<file path="config.mk">
export PLATFORM = ihp-sg13g2
export DESIGN_NAME = input_keypad_scanner
export DESIGN_NICKNAME = d
export VERILOG_FILES = /design/src/rtl/input_keypad_scanner.sv
export SDC_FILE = /design/constraint.sdc
export NUM_CORES = 1
export LEC_CHECK = 0
export ABC_AREA = 0
export BUFFER_PORTS_ARGS = -buffer_cell sg13g2_buf_1
export CORE_MARGIN = 22
export CORE_UTILIZATION = 50
export CTS_CLUSTER_SIZE = 4
export DETAILED_ROUTE_END_ITERATION = 10
export GPL_ROUTABILITY_DRIVEN = 0
export PLACE_DENSITY = 0.78
export SYNTH_ARGS = -nofsm -noshare
export SYNTH_HDL_FRONTEND = slang
export SYNTH_SLANG_ARGS = --single-unit
</file>
<file path="constraint.sdc">
create_clock -name clk_sys_i -period 3.8 [get_ports clk_sys_i]
set_input_delay 0.76 -clock clk_sys_i [delete_from_list [all_inputs] [get_ports clk_sys_i]]
set_output_delay 0.76 -clock clk_sys_i [all_outputs]
set_load 0.05 [all_outputs]
</file>
<file path="src/rtl/input_keypad_scanner.sv">
// 4x4 key matrix scanner: one-hot row drive, 2-flop column synchronizer,
// per-row settle timer and whole-scan debounce before committing the key vector.
module input_keypad_scanner #(
  parameter int SETTLE_CYCLES  = 4,
  parameter int DEBOUNCE_SCANS = 2
) (
  input  logic        clk_sys_i,
  input  logic        rst_i,
  input  logic        enable_i,
  input  logic [3:0]  col_i,
  output logic [3:0]  row_o,
  output logic [15:0] key_o,
  output logic        key_changed_o
);

  localparam int CW = (SETTLE_CYCLES > 1) ? $clog2(SETTLE_CYCLES) : 1;
  localparam int SW = $clog2(DEBOUNCE_SCANS + 1);
  localparam logic [CW-1:0] CNT_LAST   = CW'(SETTLE_CYCLES - 1);
  localparam logic [SW-1:0] STABLE_MAX = SW'(DEBOUNCE_SCANS);

  logic [3:0]    s1_q, s2_q;
  logic [1:0]    r_q, r_d;
  logic [CW-1:0] cnt_q, cnt_d;
  logic [3:0]    row_q, row_d;
  logic [15:0]   buf_q, buf_d;
  logic [15:0]   cand_q, cand_d;
  logic [SW-1:0] stable_q, stable_d;
  logic [15:0]   key_q, key_d;
  logic          kc_q, kc_d;

  logic          sample;
  logic          scan_done;
  logic [15:0]   scan_new;

  // Next-state for the row timer, scan buffer and debounce/commit logic.
  always_comb begin
    sample    = enable_i && (cnt_q == CNT_LAST);
    scan_done = sample && (r_q == 2'd3);
    // The row-3 nibble lands in the buffer on this same edge, so splice it in.
    scan_new  = {s2_q, buf_q[11:0]};
    buf_d     = buf_q;
    cnt_d     = cnt_q;
    r_d       = r_q;
    row_d     = row_q;
    cand_d    = cand_q;
    stable_d  = stable_q;
    key_d     = key_q;
    kc_d      = 1'b0;
    if (enable_i) begin
      if (sample) begin
        buf_d[{r_q, 2'b00} +: 4] = s2_q;
        cnt_d = '0;
        r_d   = r_q + 2'd1;
        row_d = 4'b0001 << r_d;
      end else begin
        cnt_d = cnt_q + 1'b1;
      end
    end
    if (scan_done) begin
      if (scan_new == cand_q) begin
        if (stable_q < STABLE_MAX) stable_d = stable_q + 1'b1;
      end else begin
        cand_d   = scan_new;
        stable_d = SW'(1);
      end
      // Re-committing the value already on key_o would be a spurious pulse.
      if ((stable_d == STABLE_MAX) && (cand_d != key_q)) begin
        key_d = cand_d;
        kc_d  = 1'b1;
      end
    end
  end

  // State registers; the synchronizer runs regardless of enable_i.
  always_ff @(posedge clk_sys_i) begin
    if (rst_i) begin
      s1_q     <= '0;
      s2_q     <= '0;
      r_q      <= '0;
      cnt_q    <= '0;
      row_q    <= 4'b0001;
      buf_q    <= '0;
      cand_q   <= '0;
      stable_q <= '0;
      key_q    <= '0;
      kc_q     <= 1'b0;
    end else begin
      s1_q     <= col_i;
      s2_q     <= s1_q;
      r_q      <= r_d;
      cnt_q    <= cnt_d;
      row_q    <= row_d;
      buf_q    <= buf_d;
      cand_q   <= cand_d;
      stable_q <= stable_d;
      key_q    <= key_d;
      kc_q     <= kc_d;
    end
  end

  assign row_o         = row_q;
  assign key_o         = key_q;
  assign key_changed_o = kc_q;

endmodule
</file>
==> run summary, run 1 <==
Core Util, Final -> 61.8%
Hold_sp -> s1_q[3]
Worst Path Buf+Inv -> 1
Top cell type's share of synthesized area -> 55.9%
Fraction of layout cells with a size suffix above 1 -> 6.68%
Total gr overflow -> 0
Final Max Slew Viols -> 0
Pins over their fanout limit -> 1
Setup-failing EPs final -> 0
Cts-stage hold buffer count -> 0
Clock skew -> 10.1 ps
Total routed wirelength -> 9200 µm
Layout Cells excl Fill -> 419
Synth top area cells -> dfrbpq_1 56%, nor2b_1 7.4%, nand2_1 7.1%
Post-synth top area cell -> dfrbpq_1
# diodes -> 0
Sequential area share after synthesis -> 55.9%
RSZ-0062 raised after global routing -> false
Vias per cell -> 5.27
Resized Gates After CTS -> 0
Clock root cell -> buf_4
Critical-path top delay cell -> dfrbpq_1
Setup TNS -> 0 ps
Worst Max-Slew Pin Slew -> 274 ps
Floorplan core area -> 10,700 µm²
Placed Cells -> 401
Layout Nets -> 427
Synth Cell Area -> 5520 µm²
Setup crit end kind -> flip-flop
Fin worst setup slack -> 1960 ps
Post-layout min period -> 1840 ps
I/O pin count -> 28
DR WL/cell -> 22.0 µm
Synth warn -> 1
Part of the cycle the worst path needs -> 48.4%
Req. time, crit path -> 4010 ps
Gr usage total -> 6.05%
Startpoint Class -> flip-flop
CP Cell Sequence -> nand2b_1, nand4_1, nor4_2, nand4_1, nor4_2, buf_1, mux2_2
Most frequent cells in the layout -> 63 x dfrbpq_1, 63 x tiehi, 54 x nand2_1, 48 x buf_1, 45 x nor2b_1
CP max stage delay -> 300 ps
Dpl ws -> 1650 ps
Post-CTS setup buffer count -> 0
Achievable Freq -> 544 MHz
Chip Width -> 149 µm
Die ar. -> 22,200 µm²
Max Fanout on Critical Path -> 8
# port buffers -> 27
Status -> complete, but fails checks
CTS Buffer Depth -> 2
Power density cells -> 217 nW/µm²
DRT antenna net count -> 0
H-tree levels -> 4
Die span in y -> 149 µm
Delay-heaviest family, CP -> simple AND/OR/NAND/NOR gates
CTS tree -> done
CTS buffer count -> 17
Synth Register Bits -> 63
Via count of the routed design -> 2,209
Tap cell count -> 0
# DRC -> 0
Setup CP Type -> flip-flop to flip-flop
Cell count after synthesis -> 305
Initial Utilization -> 51.7%
Post-synth cell types -> 24
Vias in the first global route -> 2,323
First-pass iteration count of the detailed router -> 4
Critical Path Source -> s2_q[3]
Worst Hold Class -> flip-flop to flip-flop
Reg-to-reg startpoint -> s2_q[3]
Reg clk slew, reported paths -> 30 ps
Clk sinks -> 63
Worst skew pair latency -> 330 ps
# fillers -> 557
FP Rows -> 27
Largest net degree at the start of global routing -> 17
Area Growth Syn to Fin -> 19.5%
Critical path arrival -> 2050 ps
Initial antenna violation count -> 0
Synthesized area per cell -> 18.1 µm²
Final hold violations -> 0
Max Cap Viol -> 0
P_leak -> 284 nW
Starting DRC count in detailed routing -> 101
Failing checks -> fanout limit
Relative slew slack -> 89.1%
Peak supply drop -> 1.74 mV
First-pass GRT wire length -> 14,700 µm
Post-detail-place hpwl -> 6970 µm
[stage by stage]
stage | hold WS (ps) | area [µm²] | power [W]
after floorplan | 246 | 5970 | 0.000937
after global placement | 249 | 6200 | 0.000945
after detailed placement | 250 | 6200 | 0.000945
after CTS | 256 | 6600 | 0.00144
after global routing | 261 | 6600 | 0.00147
final | 258 | 6600 | 0.00143
[routing by layer]
layer / vias up / global-route usage, % / wire length, µm
Metal1: 1223 / - / -
Metal3: 22 / 9.51 / 3910
Metal2: 964 / 15.4 / 5180
Metal5: - / 0 / 0
Metal4: 0 / 0 / 115
[power by group]
part / total, W / internal, W / switching [W]
clock: 0.000494 / 0.000317 / 0.000177
combinational: 0.0000304 / 0.00000989 / 0.0000205
sequential: 0.000908 / 0.000903 / 0.00000481
[cells in the mapped netlist (all sizes together)]
master	n
nor4	8
nand4	6
nand3	1
dfrbpq	63
tiehi	1
nor2	8
nand2b	15
xor2	19
and2	1
or2	1
nor3	3
a21oi	35
nor2b	45
nand2	54
o21ai	2
buf	14
inv	2
mux2	16
xnor2	10
or3	1
[state kept, by name (all words and copies together) (netlist names)]
register,count
s1_q,4
s2_q,4
cnt_q,2
r_q,2
stable_q,2
row_o,4
key_o,16
key_changed_o,1
buf_q,12
cand_q,16
[cell type report]
type / count / area, µm² / share of cell area (%)
multi-input combinational: 225 / 2300 / 34.9
timing repair buffer: 48 / 348 / 5.28
inverter: 2 / 10.9 / 0.165
clock buffer: 17 / 392 / 5.94
tie: 63 / 457 / 6.93
sequential: 63 / 3090 / 46.8
clock inverter: 1 / 5.44 / 0.0825
[kinds of logic after synthesis]
kind of cell,synth area share (%)
buffers and inverters,2.33
other,0.131
muxes,5.49
and+or+nand+nor,22.5
AOI/OAI and AO/OA,6.08
DFF,55.9
xor gates and xnor gates,7.62
[path summary, 6_finish.rpt]
path                    to  slack, ps  cells past startpoint
setup / recovery  key_o[2]       1960                      7
hold / removal     s2_q[3]        260                      1
setup reg to reg  key_o[2]       1960                      7
hold reg to reg    s2_q[3]        260                      1
No activity file was read; power rests on OpenSTA's default activity.
==> inputs of run 2 (changes only) <==
==> constraint.sdc (replaced) <==
create_clock -name clk_sys_i -period 1.7 [get_ports clk_sys_i]
set_input_delay 0.34 -clock clk_sys_i [delete_from_list [all_inputs] [get_ports clk_sys_i]]
set_output_delay 0.34 -clock clk_sys_i [all_outputs]
set_load 0.05 [all_outputs]
==> run 2 against run 1 <==
Against the previous run: the run still ends with fanout limit unresolved; global-route usage is 0.22 points higher; maximum frequency is 15% higher; critical path type unchanged; largest power group unchanged; combinational power is 140% higher; final cell count is 3.8% higher; sequential cell count stayed put; sequential power is 120% higher; clock skew is 4.6 ps lower.
==> run summary, run 2 (same netlist as run 1, synthesis figures left out) <==
Vias in the first global route -> 2,370 (+2.0%)
Largest net degree at the start of global routing -> 17 (unchanged)
I/O pin count -> 28 (unchanged)
Psw -> 0.000464 W (+130%)
Starting DRC count in detailed routing -> 118 (+17%)
Setup-failing EPs final -> 0 (unchanged)
FP Rows -> 27 (unchanged)
Total routed wirelength -> 9590 µm (+4.2%)
Resized Gates After CTS -> 0 (unchanged)
Layout Nets -> 443 (+3.7%)
# port buffers -> 27 (unchanged)
Startpoint Class -> flip-flop
Floorplan core area -> 10,700 µm² (unchanged)
Final Max Slew Viols -> 0 (unchanged)
Final hold violations -> 0 (unchanged)
First-pass GRT wire length -> 15,200 µm (+3.4%)
Initial Utilization -> 51.7% (unchanged)
Die span in y -> 149 µm (unchanged)
CTS Buffer Depth -> 2 (unchanged)
Power Internal -> 0.00275 W (+120%)
Pins over their fanout limit -> 1 (unchanged)
Net Sw Frac -> 14.4% (+0.35 points)
Logic pwr share -> 2.3% (+0.2 points)
Post-CTS setup buffer count -> 0 (unchanged)
DR WL Metal4 -> 288 µm (+150%)
Total gr overflow -> 0 (unchanged)
DRT Metal2 WL -> 5130 µm (-0.97%)
CTS tree -> done
Req. time, crit path -> 1910 ps (-2100 ps)
Most frequent cells in the layout -> 63 x dfrbpq_1, 63 x tiehi, 60 x buf_1, 54 x nand2_1, 45 x nor2b_1
Achievable Freq -> 627 MHz (+15%)
Metal3 Wirelength -> 4170 µm (+6.8%)
Initial antenna violation count -> 0 (unchanged)
Max Fanout on Critical Path -> 8 (unchanged)
P_leak -> 278 nW (-2.2%)
Worst skew pair latency -> 330 ps (about the same)
Max Cap Viol -> 0 (unchanged)
Area Growth Syn to Fin -> 22.1%
Setup TNS -> 0 ps (unchanged)
Tap cell count -> 0 (unchanged)
Setup crit end kind -> flip-flop
Post-detail-place hpwl -> 7450 µm (+6.8%)
Sequential Power Share -> 63.0% (-0.4 points)
Relative slew slack -> 91.0% (+2.0 points)
First-pass iteration count of the detailed router -> 4 (unchanged)
Worst Max-Slew Pin Slew -> 225 ps (-49.0 ps)
Worst Hold Class -> input pin to flip-flop
# diodes -> 0 (unchanged)
CP max stage delay -> 230 ps (-70 ps)
Post-layout min period -> 1600 ps (-244 ps)
Critical-path top delay cell -> dfrbpq_1
Total Power -> 0.00322 W (+120%)
DR WL/cell -> 22.0 µm (+0.37%)
# fillers -> 557 (unchanged)
Part of the cycle the worst path needs -> 93.8% (+45 points)
Chip Width -> 149 µm (unchanged)
DRT antenna net count -> 0 (unchanged)
Area occupied by multi-input gates -> 2300 µm² (unchanged)
Setup CP Type -> flip-flop to flip-flop
Fraction of layout cells with a size suffix above 1 -> 7.36% (+0.67 points)
CTS buffer count -> 17 (unchanged)
Gr usage total -> 6.27% (+0.22 points)
Power density cells -> 477 nW/µm² (+120%)
Reg clk slew, reported paths -> 30 ps (about the same)
Clock skew -> 5.44 ps (-4.62 ps)
Clk sinks -> 63 (unchanged)
Sequential cell area -> 3090 µm² (unchanged)
# DRC -> 0 (unchanged)
Die ar. -> 22,200 µm² (unchanged)
Peak supply drop -> 5.37 mV (+210%)
Vias per cell -> 5.37 (+1.8%)
RSZ-0062 raised after global routing -> false
Status -> complete, but fails checks
Core Util, Final -> 63.1% (+1.3 points)
Via count of the routed design -> 2,334 (+5.7%)
Critical path arrival -> 1800 ps (-250 ps)
CP Cell Sequence -> nand2b_1, nand4_1, nor4_2, nand4_1, nor4_2, buf_8, buf_4, mux2_1
H-tree levels -> 4 (unchanged)
Clock Power Share -> 34.7% (+0.2 points)
Failing checks -> fanout limit
Cts-stage hold buffer count -> 0 (unchanged)
Clock root cell -> buf_4
[run 2: cell types whose count changed in the layout (fill, tap and decap cells not counted)]
cell / before / now
buf_2: 0 / 2
buf_8: 16 / 17
buf_1: 48 / 60
buf_4: 1 / 2
[run 2: stage by stage]
stage | instances | setup WS (ps) | hold WS (ps) | instance area (µm²)
detailed placement | 416 | 96.6 | 256 | 6340
global route | 435 | 1.08 | 131 | 6740
CTS | 434 | 76.4 | 145 | 6740
finish | 435 | 105 | 155 | 6740
floorplan | 367 | 87.4 | 246 | 5970
global placement | 416 | 151 | 249 | 6340
[run 2: final cells by class]
cell class	count	area share, %
Clock buffer	17	5.81
Clock inverter	1	0.0807
Inverter	2	0.161
Multi-Input combinational cell	225	34.1
Sequential cell	63	45.8
Tie cell	63	6.78
Timing Repair Buffer	64	7.29
[run 2: worst paths after layout]
kind	start	slack (ps)	end	cells after the start
min reg2reg	s1_q[1]	260	s2_q[1]	1
max	buf_q[2]	100	key_o[14]	8
max reg2reg	buf_q[2]	100	key_o[14]	8
min	col_i[3]	160	s1_q[3]	2
[run 2: layer usage]
| metal | global-route usage (%) | share of wire (%) | vias up |
|---|---|---|---|
| Metal1 | - | - | 1260 |
| Metal2 | 15.8 | 53 | 1012 |
| Metal3 | 9.93 | 44 | 62 |
| Metal4 | 0.0422 | 3.0 | 0 |
| Metal5 | 0 | 0 | - |
[run 2: critical path: cells and delay by family (launching register included)]
family	cells	cell delay, ps
mux	1	170
simple gates	5	800
buf+inv	2	270
flops	1	230
[run 2: power groups by stage]
| stage | registers (W) | clock network (W) | logic, W |
|---|---|---|---|
| after CTS | 0.00202 | 0.00114 | 0.0000714 |
| final | 0.00202 | 0.00112 | 0.0000744 |
| after floorplan | 0.00204 | 0 | 0.0000488 |
| after global routing | 0.00202 | 0.00120 | 0.0000840 |
| after global placement | 0.00204 | 0 | 0.0000701 |
| after detailed placement | 0.00204 | 0 | 0.0000709 |
==> inputs of run 3 (changes only) <==
--- a/config.mk
+++ b/config.mk
@@ -6,13 +6,13 @@
 export NUM_CORES = 1
 export LEC_CHECK = 0
 export ABC_AREA = 0
-export BUFFER_PORTS_ARGS = -buffer_cell sg13g2_buf_1
 export CORE_MARGIN = 22
 export CORE_UTILIZATION = 50
 export CTS_CLUSTER_SIZE = 4
 export DETAILED_ROUTE_END_ITERATION = 10
+export DONT_BUFFER_PORTS = 1
 export GPL_ROUTABILITY_DRIVEN = 0
-export PLACE_DENSITY = 0.78
+export PLACE_DENSITY = 0.75
 export SYNTH_ARGS = -nofsm -noshare
 export SYNTH_HDL_FRONTEND = slang
 export SYNTH_SLANG_ARGS = --single-unit
==> run 3 against run 2 <==
Against the previous run: highest routed layer unchanged; worst hold slack got worse by 84 ps; clock-buffer cell count unchanged; critical endpoint is now key_o[5]; global-route usage hardly changed; the flow still finishes with violations (fanout limit).
==> run summary, run 3 (same netlist as run 1, synthesis figures left out) <==
Total routed wirelength -> 9680 µm (+1.0%)
DR WL/cell -> 23.7 µm (+7.7%)
Net Sw Frac -> 14.1% (-0.37 points)
# diodes -> 0 (unchanged)
Core Util, Final -> 61.1% (-2.0 points)
Setup crit end kind -> flip-flop
Die span in y -> 149 µm (unchanged)
Reg clk slew, reported paths -> 30 ps (about the same)
Relative slew slack -> 89.2% (-1.8 points)
Power density cells -> 489 nW/µm² (+2.6%)
# fillers -> 535 (-3.9%)
Sequential cell area -> 3090 µm² (unchanged)
Failing checks -> fanout limit
Vias in the first global route -> 2,263 (-4.5%)
CTS tree -> done
Clock Power Share -> 35.1% (+0.4 points)
GR Metal4 Demand/Resource -> 0.465% (+0.42 points)
FP Rows -> 27 (unchanged)
RSZ-0062 raised after global routing -> false
Startpoint Class -> flip-flop
Placed Cells -> 389 (-6.5%)
Psw -> 0.000450 W (-3.2%)
Area occupied by multi-input gates -> 2300 µm² (unchanged)
Metal2 track demand over resource -> 15.4% (-0.46 points)
CTS Buffer Depth -> 2 (unchanged)
Area Growth Syn to Fin -> 18.2%
Worst skew pair latency -> 330 ps (about the same)
P_leak -> 292 nW (+5.2%)
Floorplan core area -> 10,700 µm² (unchanged)
Clk sinks -> 63 (unchanged)
Pins over their fanout limit -> 1 (unchanged)
Tap cell count -> 0 (unchanged)
First-pass iteration count of the detailed router -> 7 (+3)
Layout Nets -> 416 (-6.1%)
Most frequent cells in the layout -> 63 x dfrbpq_1, 63 x tiehi, 54 x nand2_1, 45 x nor2b_1
First-pass GRT wire length -> 15,000 µm (-1.2%)
Peak supply drop -> 3.54 mV (-34%)
Largest net degree at the start of global routing -> 80 (+63)
Clock root cell -> buf_4
I/O pin count -> 28 (unchanged)
Logic pwr share -> 1.5% (-0.8 points)
Initial Utilization -> 51.7% (unchanged)
Setup-failing EPs final -> 0 (unchanged)
Worst Hold Class -> input pin to flip-flop
Critical path arrival -> 1800 ps (about the same)
Post-layout min period -> 1590 ps (-5.99 ps)
Die ar. -> 22,200 µm² (unchanged)
Part of the cycle the worst path needs -> 93.5% (-0.35 points)
Fraction of layout cells with a size suffix above 1 -> 7.35% (about the same)
Worst Path Buf+Inv -> 1 (-1)
Clock skew -> 3.31 ps (-2.14 ps)
Req. time, crit path -> 1910 ps (about the same)
Via count of the routed design -> 2,193 (-6.0%)
Max Fanout on Critical Path -> 8 (unchanged)
Achievable Freq -> 629 MHz (+0.38%)
Final hold violations -> 0 (unchanged)
Cts-stage hold buffer count -> 0 (unchanged)
Worst Max-Slew Pin Slew -> 270 ps (+44.5 ps)
Max Cap Viol -> 0 (unchanged)
Post-detail-place hpwl -> 7050 µm (-5.3%)
Power Internal -> 0.00274 W (-0.26%)
Status -> complete, but fails checks
CTS buffer count -> 17 (unchanged)
Grt peak-use layer -> Metal2
H-tree levels -> 4 (unchanged)
Vias per cell -> 5.38 (+0.18%)
# port buffers -> 0 (-100%)
CP Cell Sequence -> nand2b_1, nand4_1, nor4_2, nand4_1, nor4_2, buf_4, mux2_2
Starting DRC count in detailed routing -> 93 (-21%)
Critical-path top delay cell -> nor4_2
Sequential Power Share -> 63.4% (+0.4 points)
Total gr overflow -> 0 (unchanged)
Setup CP Type -> flip-flop to flip-flop
Initial antenna violation count -> 0 (unchanged)
Metal3 Resource Use GR -> 10.1% (+0.16 points)
Chip Width -> 149 µm (unchanged)
# DRC -> 0 (unchanged)
Gr usage total -> 6.31% (+0.037 points)
Layout Cells excl Fill -> 408 (-6.2%)
Delay-heaviest family, CP -> simple AND/OR/NAND/NOR gates
Final Max Slew Viols -> 0 (unchanged)
DRT antenna net count -> 0 (unchanged)
Setup TNS -> 0 ps (unchanged)
CP max stage delay -> 240 ps (about the same)
[run 3: cell count changes in the layout (fill, tap and decap cells not counted), sizes merged]
| cell | before | now |
|---|---|---|
| buf | 81 | 54 |
[run 3: layout make-up]
class                           count  share of cell area [%]
Clock buffer                       17                    6.00
Inverter                            2                   0.167
Clock inverter                      1                  0.0834
Timing Repair Buffer               37                    4.25
Sequential cell                    63                    47.3
Tie cell                           63                    7.00
Multi-Input combinational cell    225                    35.2
[run 3: path summary, 6_finish.rpt]
check	end	slack [ps]	cells past startpoint	start
max	key_o[5]	110	7	buf_q[2]
max reg2reg	key_o[5]	110	7	buf_q[2]
min	stable_q[1]	70	1	rst_i
min reg2reg	s2_q[1]	260	1	s1_q[1]
[run 3: metrics by stage]
step	hold slack, ps	setup slack (ps)	area (µm²)	power (W)
2_1_floorplan	246	87.4	5970	0.00209
3_3_place_gp	248	116	6120	0.00209
3_5_place_dp	250	71.0	6120	0.00209
4_1_cts	83.5	56.4	6520	0.00321
5_1_grt	61.6	3.52	6530	0.00328
6_report	71.3	111	6530	0.00319
[run 3: routing by layer]
layer	wire length, µm	share of wire (%)	up-vias
Metal5	0	0	-
Metal4	380	3.9	0
Metal3	4210	44	44
Metal2	5090	53	949
Metal1	-	-	1200
[run 3: what timing repair did]
action | 4_1_cts | 5_1_grt
resized for setup | 0 | 2
setup endpoints to repair | 0 | 15
setup buffers | 0 | 1
[run 3: power groups by stage]
stage	sequential (W)	clock [W]	combinational, W
after floorplan	0.00204	0	0.0000488
after detailed placement	0.00205	0	0.0000438
after global placement	0.00205	0	0.0000434
after global routing	0.00203	0.00120	0.0000536
final	0.00203	0.00112	0.0000472
after CTS	0.00203	0.00114	0.0000441
